===== config.mk =====
export PLATFORM = ihp-sg13g2
export DESIGN_NAME = tlc_using_sensor
export DESIGN_NICKNAME = d
export VERILOG_FILES = /design/src/rtl/tlc_using_sensor.sv
export SDC_FILE = /design/constraint.sdc
export NUM_CORES = 1
export LEC_CHECK = 0
export ABC_CLOCK_PERIOD_IN_PS = 1260
export BUFFER_PORTS_ARGS = -buffer_cell sg13g2_buf_2
export CAP_MARGIN = 20
export CORE_MARGIN = 35
export CORE_UTILIZATION = 35
export CTS_CLUSTER_DIAMETER = 30
export DETAILED_ROUTE_END_ITERATION = 12
export PLACE_DENSITY_LB_ADDON = 0.15
export SLEW_MARGIN = 20
export SYNTH_ARGS = -nofsm -noshare
export SYNTH_HDL_FRONTEND = slang
export SYNTH_SLANG_ARGS = --single-unit

===== constraint.sdc =====
create_clock -name clk -period 1.26 [get_ports clk]
set_clock_uncertainty 0.05 [all_clocks]
set_input_delay 0.063 -clock clk [delete_from_list [all_inputs] [get_ports clk]]
set_output_delay 0.063 -clock clk [all_outputs]
set_load 0.02 [all_outputs]

===== src/rtl/tlc_using_sensor.sv =====
// -----------------------------------------------------------------------------
// tlc_using_sensor
//   Sensor-actuated traffic light controller for a two-road intersection.
//   Road 1 keeps green until road 2 requests service (and the reverse).
//   Every change of right-of-way goes through minimum green, yellow and all-red.
//   The lamps are a pure decode of the state register (Moore machine).
//
// Ports:
//   clk         : system clock, rising edge active
//   reset       : asynchronous, active-high reset (forces G1, timer 0)
//   x           : vehicle present on road 1 (sampled on clk rising edge)
//   y           : vehicle present on road 2 (sampled on clk rising edge)
//   r1, y1, g1  : road 1 red / yellow / green lamps
//   r2, y2, g2  : road 2 red / yellow / green lamps
//   o_dbg_state : current FSM state, for observation only
// -----------------------------------------------------------------------------
module tlc_using_sensor #(
  parameter int MIN_GREEN   = 3,
  parameter int MAX_GREEN   = 6,
  parameter int YELLOW_TIME = 2,
  parameter int ALL_RED     = 1
) (
  input  logic       clk,
  input  logic       reset,
  input  logic       x,
  input  logic       y,
  output logic       r1,
  output logic       y1,
  output logic       g1,
  output logic       r2,
  output logic       y2,
  output logic       g2,
  output logic [2:0] o_dbg_state
);

  typedef enum logic [2:0] {
    S_G1  = 3'd0,
    S_Y1  = 3'd1,
    S_AR1 = 3'd2,
    S_G2  = 3'd3,
    S_Y2  = 3'd4,
    S_AR2 = 3'd5
  } state_t;

  // Thresholds are expressed as "timer value on the last cycle of the phase",
  // since the timer reads 0 on the first cycle of every state.
  localparam logic [7:0] C_MIN_M1 = 8'(MIN_GREEN - 1);
  localparam logic [7:0] C_MAX_M1 = 8'(MAX_GREEN - 1);
  localparam logic [7:0] C_YEL_M1 = 8'(YELLOW_TIME - 1);
  localparam logic [7:0] C_AR_M1  = 8'(ALL_RED - 1);

  state_t     r_state;
  state_t     w_next;
  logic [7:0] r_timer;
  logic       w_min_ok;
  logic       w_max_ok;

  assign w_min_ok = (r_timer >= C_MIN_M1);
  assign w_max_ok = (r_timer >= C_MAX_M1);

  // State register
  always_ff @(posedge clk or posedge reset) begin
    if (reset) begin
      r_state <= S_G1;
    end else begin
      r_state <= w_next;
    end
  end

  // Dwell timer: restarts on every state change, saturates at 255
  always_ff @(posedge clk or posedge reset) begin
    if (reset) begin
      r_timer <= 8'd0;
    end else if (w_next != r_state) begin
      r_timer <= 8'd0;
    end else if (r_timer != 8'hFF) begin
      r_timer <= r_timer + 8'd1;
    end
  end

  // Next-state logic. Green is given up only when the other road requests;
  // a request on the own road delays handover until the max-green limit.
  always_comb begin
    w_next = r_state;
    case (r_state)
      S_G1:    if (y && w_min_ok && (!x || w_max_ok)) w_next = S_Y1;
      S_Y1:    if (r_timer == C_YEL_M1)               w_next = S_AR1;
      S_AR1:   if (r_timer == C_AR_M1)                w_next = S_G2;
      S_G2:    if (x && w_min_ok && (!y || w_max_ok)) w_next = S_Y2;
      S_Y2:    if (r_timer == C_YEL_M1)               w_next = S_AR2;
      S_AR2:   if (r_timer == C_AR_M1)                w_next = S_G1;
      default:                                        w_next = S_G1;
    endcase
  end

  // Lamp decode. Unused encodings show the G1 pattern so the lamps always
  // satisfy the one-lamp-per-road rule while the FSM recovers.
  always_comb begin
    r1 = 1'b0;
    y1 = 1'b0;
    g1 = 1'b0;
    r2 = 1'b0;
    y2 = 1'b0;
    g2 = 1'b0;
    case (r_state)
      S_G1:    begin g1 = 1'b1; r2 = 1'b1; end
      S_Y1:    begin y1 = 1'b1; r2 = 1'b1; end
      S_AR1:   begin r1 = 1'b1; r2 = 1'b1; end
      S_G2:    begin r1 = 1'b1; g2 = 1'b1; end
      S_Y2:    begin r1 = 1'b1; y2 = 1'b1; end
      S_AR2:   begin r1 = 1'b1; r2 = 1'b1; end
      default: begin g1 = 1'b1; r2 = 1'b1; end
    endcase
  end

  assign o_dbg_state = r_state;

endmodule


==> results of run 1 <==
==> tightest hold or removal path, cell delays in order <==
cell and delay, ns:
buf_2 0.06, o21ai_1 0.06, buf_1 0.09, o21ai_1 0.06
==> worst max-delay path by stage <==
stage / start / endpoint / depth (start not counted)
after CTS: r_timer[1] / r_timer[6] / 6
after global routing: r_timer[5] / r_timer[6] / 7
final: r_timer[5] / r_timer[6] / 7
after global placement: r_timer[3] / r_timer[6] / 7
after floorplan: o_dbg_state[1] / r_timer[6] / 7
after detailed placement: r_timer[3] / r_timer[6] / 7
==> state kept, by name, summed over array words and instances (netlist names) <==
name,count
r_timer,8
o_dbg_state,3
==> cell usage after synthesis (3+ instances only) <==
library cell | number | area [µm²]
dfrbpq_1 | 11 | 539
and2_1 | 7 | 63.5
nand2_1 | 7 | 50.8
nand3_1 | 5 | 45.4
inv_1 | 6 | 32.7
a21oi_1 | 4 | 36.3
nand2b_1 | 4 | 36.3
nor2_2 | 7 | 76.2
o21ai_1 | 12 | 109
nor2b_1 | 3 | 27.2
nor2_1 | 6 | 43.5
a22oi_1 | 3 | 32.5
==> layout make-up <==
cell class | instances | area [µm²]
fill | 266 | 2210
multi-input combinational | 77 | 773
sequential | 11 | 543
timing repair buffer | 29 | 241
inverter | 6 | 32.7
clock buffer | 3 | 27.2
clock inverter | 1 | 5.44
==> where the power goes <==
group / switching, mW / total, mW / internal, mW
clock: 0.0816 / 0.132 / 0.0503
sequential: 0.0551 / 0.633 / 0.578
combinational: 0.429 / 0.763 / 0.333
==> cells by family after synthesis <==
kind of cell / after synthesis
DFF: 11
muxes: 1
buffers and inverters: 11
AOI/OAI and AO/OA: 23
and+or+nand+nor: 53
==> routing by layer <==
metal   global-route usage  wire length [µm]
Metal3              0.0352              1240
Metal2              0.0553              1580
Metal5                   0                 0
Metal4                   0                50
==> metrics by stage <==
stage	worst slack, ns	hold slack [ns]	std cells
global placement	0.0473	0.226	122
global route	-0.0182	0.167	127
finish	0.0391	0.145	127
floorplan	0.0684	0.161	99
detailed placement	0.0201	0.223	122
CTS	0.0226	0.140	126
==> layout by cell type (no fill, tap or decap), types with 2 or more instances in the layout <==
| cell type | netlist | final |
|---|---|---|
| a21oi_1 | 4 | 3 |
| a21oi_2 | 2 | 3 |
| a22oi_1 | 3 | 3 |
| and2_1 | 7 | 6 |
| buf_1 | 0 | 15 |
| buf_2 | 1 | 16 |
| dfrbpq_1 | 11 | 9 |
| dfrbpq_2 | 0 | 2 |
| inv_1 | 6 | 7 |
| nand2_1 | 7 | 6 |
| nand2b_1 | 4 | 4 |
| nand3_1 | 5 | 5 |
| nor2_1 | 6 | 6 |
| nor2_2 | 7 | 7 |
| nor2b_1 | 3 | 3 |
| nor3_1 | 2 | 2 |
| nor3_2 | 2 | 2 |
| o21ai_1 | 12 | 12 |
| or2_1 | 2 | 2 |
==> what timing repair did <==
item,CTS,global route
pin swaps,0,10
hold endpoints to repair,0,0
resized for setup,1,5
setup buffers,0,1
endpoints found under the setup margin,1,8
hold buffers,0,0
==> results.cfg, run 1 <==
[status]
status = completed

[timing]
rsz0062_at_grt = yes
period_minus_slack_ns = 1.22
worst_pin_slew_ns = 0.197
fmax_mhz = 819
finalCritPeriodShare = 0.969
finalSetupTns_ns = 0
drv_fanout = 0
hold_violations = 0
setup_viol = 0
slew_headroom = 0.922
maxSlewViolCount = 0

[clocking]
htreeDepth = 1
root_buffer = buf_2
clockBufferDepth = 2
cts.sinks = 11
path_clk_slew_ns = 0.07
cts_made_buffers = 3
cts_tree = built
clk_latency_ns = 0.17

[global_route]
track_usage = 0.0221
grt_pass1_vias = 754
antenna_found_initial = 0
grt_pass1_wl_um = 4550
grt_max_degree = 9
grt_overflow = 0

[critical_path]
path_class = reg -> reg
reg2reg_from = r_timer[5]
r2r-end = r_timer[6]
cpLargestDelayFamily = simple AND/OR/NAND/NOR gates
cp_common_cell = nor3_2
worst_ep_required_time_ns = 1.26
endpoint_kind = flip-flop
crit_path_max_incr_delay_ns = 0.21
crit_chain = nor3_2 -> and3_2 -> mux2_1 -> o21ai_1 -> a221oi_1 -> buf_4 -> nor3_2
reg2reg_slack_ns = 0.04
start_kind = flip-flop
worstRegToRegCells = 7
cp_max_fo = 8
cp.arrival_ns = 1.22
cp_slowest_cell = dfrbpq_2
cp_num_buf_inv = 1

[layout]
fin_nets = 132
antenna_cells = 0
area_growth_pct = 14.3
finalInstanceArea_mm2 = 0.00162
final_layout_size_suffix_gt1_frac = 0.283
utilization = 0.423

[logic_synthesis]
synth_seq_cells = 11
synth_nets = 103
ys_seq_area_frac = 0.380
synth_warnings = 1
yosys.area_share.simple = 0.359
synth.distinct_cells = 30
yosys-mux-area-fraction = 0.0128
synthFlopType = dfrbpq_1
synth_compound_area_frac = 0.165
netlist_area_mm2 = 0.00142
synth_comb_area_leader = simple AND/OR/NAND/NOR gates
syn_area_per_cell_um2 = 14.3
synth_xor_xnor_area_share = 0
syn_inst = 99

[place]
numPortBuffers = 12
routabilityCongestion = 0.478
dp_hpwl_um = 2360
dpl_cell_area_mm2 = 0.00156

[detailed_routing]
vias = 762
totalWireLength_um = 2870
vias_per_cell = 6.00
post_drt_wl_per_cell_um = 22.6
final_antenna_net_count = 0
drcViolationCount = 0
drtIter0Drc = 11
firstDrtPassIters = 4

[pwr]
p_leak_nw = 140
power_density_mw_per_mm2 = 942
total_power_mw = 1.53
irDropWorstVdd_uv = 15500

[floorplan]
taps = 0
dieArea_mm2 = 0.0179
io_pins = 13
die_y_um = 134
rows = 16
initial_core_util = 0.370
die_x_um = 134
core_area_mm2 = 0.00383

[hold_path]
hp-start = x
hold_class = in -> reg
hold_path_depth = 4
min_to = o_dbg_state[2]

[flow_run]
cap_violations = 0
(Power assumes the default switching activity.)
==> run 2: changes to the inputs <==
--- a/config.mk
+++ b/config.mk
@@ -5,11 +5,12 @@
 export SDC_FILE = /design/constraint.sdc
 export NUM_CORES = 1
 export LEC_CHECK = 0
+export ABC_AREA = 1
 export ABC_CLOCK_PERIOD_IN_PS = 1260
 export BUFFER_PORTS_ARGS = -buffer_cell sg13g2_buf_2
 export CAP_MARGIN = 20
 export CORE_MARGIN = 35
-export CORE_UTILIZATION = 35
+export CORE_UTILIZATION = 30
 export CTS_CLUSTER_DIAMETER = 30
 export DETAILED_ROUTE_END_ITERATION = 12
 export PLACE_DENSITY_LB_ADDON = 0.15
==> run 2 against run 1 <==
Net effect:
- combinational power grew 12%
- synthesized cell count grew 2.0%
- final area grew 5.1%
- fmax grew 1.3%
- count of clock-buffer cells in the layout is the same
- total power grew 6.0%
- register-to-register slack gained 0.02 ns
- highest routed layer unchanged
- sequential share of layout area shrank 1.3 points
- critical path depth grew 5
- final cell count grew 4.7%
- via count shrank 7.5%
==> results.cfg, run 2 <==
[status]
status = completed

[logic_synthesis]
ys_seq_area_frac = 0.383
synth_common_cells = dfrbpq_1 (11), nand2_1 (11), inv_1 (10), nand2_2 (10), nor3_2 (10)
yosys-top-cells-area = dfrbpq_1 (38%), nor3_2 (12%), nand2_2 (7.7%)
synth_nets = 105
synth.distinct_cells = 21
synthFlopType = dfrbpq_1
synth_seq_cells = 11
netlist_area_mm2 = 0.00141
syn_area_per_cell_um2 = 13.9
synth_warnings = 1
synth_top_area_frac = 0.383
yosys.area.top_type = dfrbpq_1
syn_inst = 101

[pwr]
total_power_mw = 1.62
p_leak_nw = 171
irDropWorstVdd_uv = 11100
power_density_mw_per_mm2 = 950

[detailed_routing]
metal3_length_um = 1420
firstDrtPassIters = 3
vias = 705
vias_per_cell = 5.30
totalWireLength_um = 2790
final_antenna_net_count = 0
route.metal4.wl_um = 33
routedLengthmetal2_um = 1340
drtIter0Drc = 22
drcViolationCount = 0
post_drt_wl_per_cell_um = 21.0

[critical_path]
reg2reg_slack_ns = 0.05
endpoint_kind = flip-flop
r2r-end = r_timer[4]
worstRegToRegCells = 12
path_class = reg -> reg
cp_max_fo = 8
reg2reg_from = r_timer[3]
start_kind = flip-flop
worst_ep_required_time_ns = 1.25
cp.arrival_ns = 1.20

[clocking]
cts_made_buffers = 3
htreeDepth = 1
path_clk_slew_ns = 0.07
cts_tree = built
cts.sinks = 11
clockBufferDepth = 2
cts-hold-fix-buffers = 0
clk_latency_ns = 0.17
root_buffer = buf_2

[global_route]
grt_overflow = 0
grt_max_degree = 9
grt_pass1_wl_um = 4490
track_usage = 0.0206
antenna_found_initial = 0
grt_pass1_vias = 771

[timing]
fmax_mhz = 829
drv_fanout = 0
finalSetupTns_ns = 0
rsz0062_at_grt = yes
maxSlewViolCount = 0
hold_violations = 0
finalCritPeriodShare = 0.957
period_minus_slack_ns = 1.21
worst_pin_slew_ns = 0.182
setup_ws_ns = 0.0543
setup_viol = 0
slew_headroom = 0.927

[place]
numPortBuffers = 12
dp_hpwl_um = 2350
routabilityCongestion = 0.518
pre_cts_ws_ns = 0.0441

[layout]
final_cell_mix = buf_2 (15), buf_1 (15), inv_1 (11), nand2_1 (11), nor3_2 (11)
area_growth_pct = 21.3
largest_reg_flops = 8
top_register = r_timer
antenna_cells = 0
multi_input_area_um2 = 778
seqCellArea_um2 = 548
fillers = 303
final_layout_size_suffix_gt1_frac = 0.421
fin_nets = 138

[hold_path]
hold_class = in -> reg
min_to = o_dbg_state[2]
hp-start = x
hold_path_depth = 4

[floorplan]
die_y_um = 138
rows = 17
taps = 0
core_area_mm2 = 0.00438
dieArea_mm2 = 0.0192
die_x_um = 138
initial_core_util = 0.321
io_pins = 13

[flow_run]
cap_violations = 0
==> run 2: cell count changes after synthesis, moves of 3 or more <==
cell / change
nand2_1: +4
a22oi_1: -3
o21ai_1: -6
inv_1: +4
nand2_2: +10
nor3_2: +8
and2_1: -7
==> run 2: cell families after synthesis <==
group	Yosys count	share of synthesized area
compound gates	11	0.0710
buf+inv	15	0.0710
xor+xnor	2	0.0206
simple gates	62	0.454
flops	11	0.383
==> run 2: worst max path at each step <==
stage / depth (start not counted) / to / slack (ns) / startpoint
6_report: 12 / r_timer[4] / 0.05 / r_timer[3]
3_3_place_gp: 12 / r_timer[6] / 0.06 / r_timer[2]
3_5_place_dp: 12 / r_timer[6] / 0.04 / r_timer[2]
4_1_cts: 12 / r_timer[6] / 0.02 / r_timer[2]
5_1_grt: 12 / r_timer[6] / -0.04 / r_timer[3]
2_1_floorplan: 9 / r_timer[1] / 0.008 / o_dbg_state[0]
==> run 2: worst max-delay path: stages (launching register included) <==
cell,delay [ns]
dfrbpq_2,0.20
nor2_2,0.06
nand2_2,0.07
nor3_2,0.16
nand2_2,0.09
nand2_2,0.04
nand2_2,0.04
nor2b_2,0.06
nand2_2,0.07
nand2_2,0.04
nand2_2,0.05
buf_8,0.09
nor3_2,0.06
==> run 2: area by class of cell <==
type / instances / share of cell area
timing repair buffer: 29 / 0.150
clock inverter: 1 / 0.00319
multi-input combinational: 75 / 0.456
inverter: 14 / 0.0532
sequential: 11 / 0.321
clock buffer: 3 / 0.0160
==> run 2: timing repair <==
action | CTS | global route
gates resized for setup | 0 | 5
endpoints found under the setup margin | 0 | 8
setup buffers | 0 | 1
==> run 2: power breakdown <==
part	switching (mW)	total, mW	internal [mW]
clock	0.0776	0.128	0.0501
combinational	0.514	0.856	0.343
sequential	0.0513	0.636	0.584
total	0.643	1.62	0.977
==> run 2: stage by stage <==
step / cell area, µm² / hold slack, ns / utilization / std cells
finish: 1710 / 0.136 / 0.389 / 133
global route: 1710 / 0.134 / 0.389 / 133
CTS: 1690 / 0.133 / 0.386 / 132
detailed placement: 1660 / 0.316 / 0.378 / 128
global placement: 1660 / 0.314 / 0.378 / 128
floorplan: 1420 / 0.213 / - / 101
==> run 2: metal layers <==
metal	part of all wire	track usage	vias up
Metal1	-	-	394
Metal2	0.48	0.0425	304
Metal3	0.51	0.0398	7
Metal4	0.012	0	0
Metal5	0	0	-
==> run 3: changes to the inputs <==
--- a/config.mk
+++ b/config.mk
@@ -9,10 +9,10 @@
 export ABC_CLOCK_PERIOD_IN_PS = 1260
 export BUFFER_PORTS_ARGS = -buffer_cell sg13g2_buf_2
 export CAP_MARGIN = 20
-export CORE_MARGIN = 35
 export CORE_UTILIZATION = 30
 export CTS_CLUSTER_DIAMETER = 30
 export DETAILED_ROUTE_END_ITERATION = 12
+export GPL_TIMING_DRIVEN = 0
 export PLACE_DENSITY_LB_ADDON = 0.15
 export SLEW_MARGIN = 20
 export SYNTH_ARGS = -nofsm -noshare
==> run 3 against run 2 <==
Net effect:
- the run now ends with setup timing unresolved
- critical path type unchanged
- critical endpoint is now r_timer[3]
- first-iteration DRC count up 32%
- sequential share of layout area up 1.5 points
- sequential cell count unchanged
- global-route usage up 1.4 points
- total power down 2.3%
- count of clock-buffer cells in the layout unchanged
- combinational power down 5.1%
- final cell count down 8.3%
- non-clock buffer count down 11
- routed wire length down 10%
==> results.cfg, run 3 (synthesized netlist as in run 2, its figures left out) <==
[floorplan]
die_x_um = 103
die_y_um = 103
rows = 17
initial_core_util = 0.321
io_pins = 13
dieArea_mm2 = 0.0107
taps = 0
core_area_mm2 = 0.00438

[timing]
finalCritPeriodShare = 1.01
finalHoldWorstSlack_ns = 0.112
worst_pin_slew_ns = 0.241
maxSlewViolCount = 0
rsz0062_at_grt = yes
period_minus_slack_ns = 1.27
setup_ws_ns = -0.0107
hold_violations = 0
slew_headroom = 0.904
fmax_mhz = 787
drv_fanout = 0
setup_viol = 1

[critical_path]
r2r-end = r_timer[3]
reg2reg_from = r_timer[3]
cp.arrival_ns = 1.26
worstRegToRegCells = 11
worst_ep_required_time_ns = 1.25
start_kind = flip-flop
reg2reg_slack_ns = -0.01
endpoint_kind = flip-flop
path_class = reg -> reg
cp_max_fo = 4

[clocking]
clk_latency_ns = 0.17
cts.sinks = 11
cts_made_buffers = 3
root_buffer = buf_2
clockBufferDepth = 2
htreeDepth = 1
cts_tree = built
path_clk_slew_ns = 0.06
cts-hold-fix-buffers = 0

[layout]
mostFrequentLayoutCell = buf_2
top_register = r_timer
final_cell_mix = buf_2 (15), inv_1 (11), nor3_2 (11), nand2_2 (11), nand2_1 (10)
largest_reg_flops = 8
multi_input_area_um2 = 782
antenna_cells = 0
seqCellArea_um2 = 546
fin_nets = 127
fillers = 305
final_layout_size_suffix_gt1_frac = 0.467
area_growth_pct = 15.6

[detailed_routing]
firstDrtPassIters = 3
metal3_length_um = 1130
final_antenna_net_count = 0
drcViolationCount = 0
vias_per_cell = 5.43
route.metal4.wl_um = 11
totalWireLength_um = 2500
vias = 663
post_drt_wl_per_cell_um = 20.5
drtIter0Drc = 29
routedLengthmetal2_um = 1350

[pwr]
p_leak_nw = 175
irDropWorstVdd_uv = 12600
total_power_mw = 1.58
power_density_mw_per_mm2 = 974

[place]
numPortBuffers = 12
dp_hpwl_um = 1950
routabilityCongestion = 0.454
pre_cts_ws_ns = -0.0482

[global_route]
antenna_found_initial = 0
grt_overflow = 0
grt_pass1_wl_um = 4050
track_usage = 0.0347
grt_max_degree = 9
grt_pass1_vias = 700

[flow_run]
cap_violations = 0

[status]
violations = setup timing
status = finished with violations

[hold_path]
hold_class = in -> async
-- run 3: cell types whose count changed in the layout (fill, tap and decap cells not counted), sizes merged --
cell | before | now
buf | 32 | 21
-- run 3: how the worst max path moves through the flow --
stage	from	endpoint	slack (ns)	cells past startpoint
after floorplan	o_dbg_state[0]	r_timer[1]	0.008	9
after global placement	r_timer[7]	r_timer[3]	-0.03	11
after detailed placement	r_timer[7]	r_timer[3]	-0.05	11
after CTS	r_timer[3]	r_timer[3]	0.009	12
after global routing	r_timer[3]	r_timer[3]	-0.11	11
final	r_timer[3]	r_timer[3]	-0.01	11
-- run 3: timing repair --
item | in CTS | in global routing
resized for setup | 3 | 3
endpoints found under the setup margin | 8 | 8
setup buffers | 2 | 2
pin swaps | 1 | 4
-- run 3: final cells by class --
cell class | count | share of cell area
clock inverters | 1 | 0.00335
plain buffers | 1 | 0.00893
clock buffers | 3 | 0.0167
multi-input cells | 75 | 0.481
repair buffers | 17 | 0.0982
flip-flops and latches | 11 | 0.336
inverters | 14 | 0.0558
-- run 3: critical path, stage by stage (launching register included) --
cell      delay, ns
dfrbpq_2       0.21
nor2_2         0.07
nand2_2        0.07
nor3_2         0.17
buf_1          0.10
nand3_1        0.08
nand2_2        0.06
nor2b_2        0.04
nand3_1        0.06
nand2_2        0.07
buf_4          0.09
nor3_2         0.07
-- run 3: stage by stage --
stage	TNS, ns	area [µm²]	utilization	instances
finish	-0.0107	1630	0.371	122
global route	-0.745	1630	0.371	122
CTS	0	1600	0.366	120
detailed placement	-0.318	1530	0.350	114
global placement	-0.200	1530	0.348	113
floorplan	0	1420	-	101
-- run 3: layer usage --
| metal | vias to the layer above | track usage | part of all wire |
|---|---|---|---|
| Metal4 | 0 | 0 | 0.0044 |
| Metal5 | - | 0 | 0 |
| Metal3 | 4 | 0.0568 | 0.45 |
| Metal2 | 287 | 0.0856 | 0.54 |
| Metal1 | 372 | - | - |
-- run 3: power breakdown --
group / internal [mW] / switching, mW
combinational: 0.321 / 0.491
sequential: 0.582 / 0.0623
clock: 0.0501 / 0.0759
total: 0.953 / 0.630
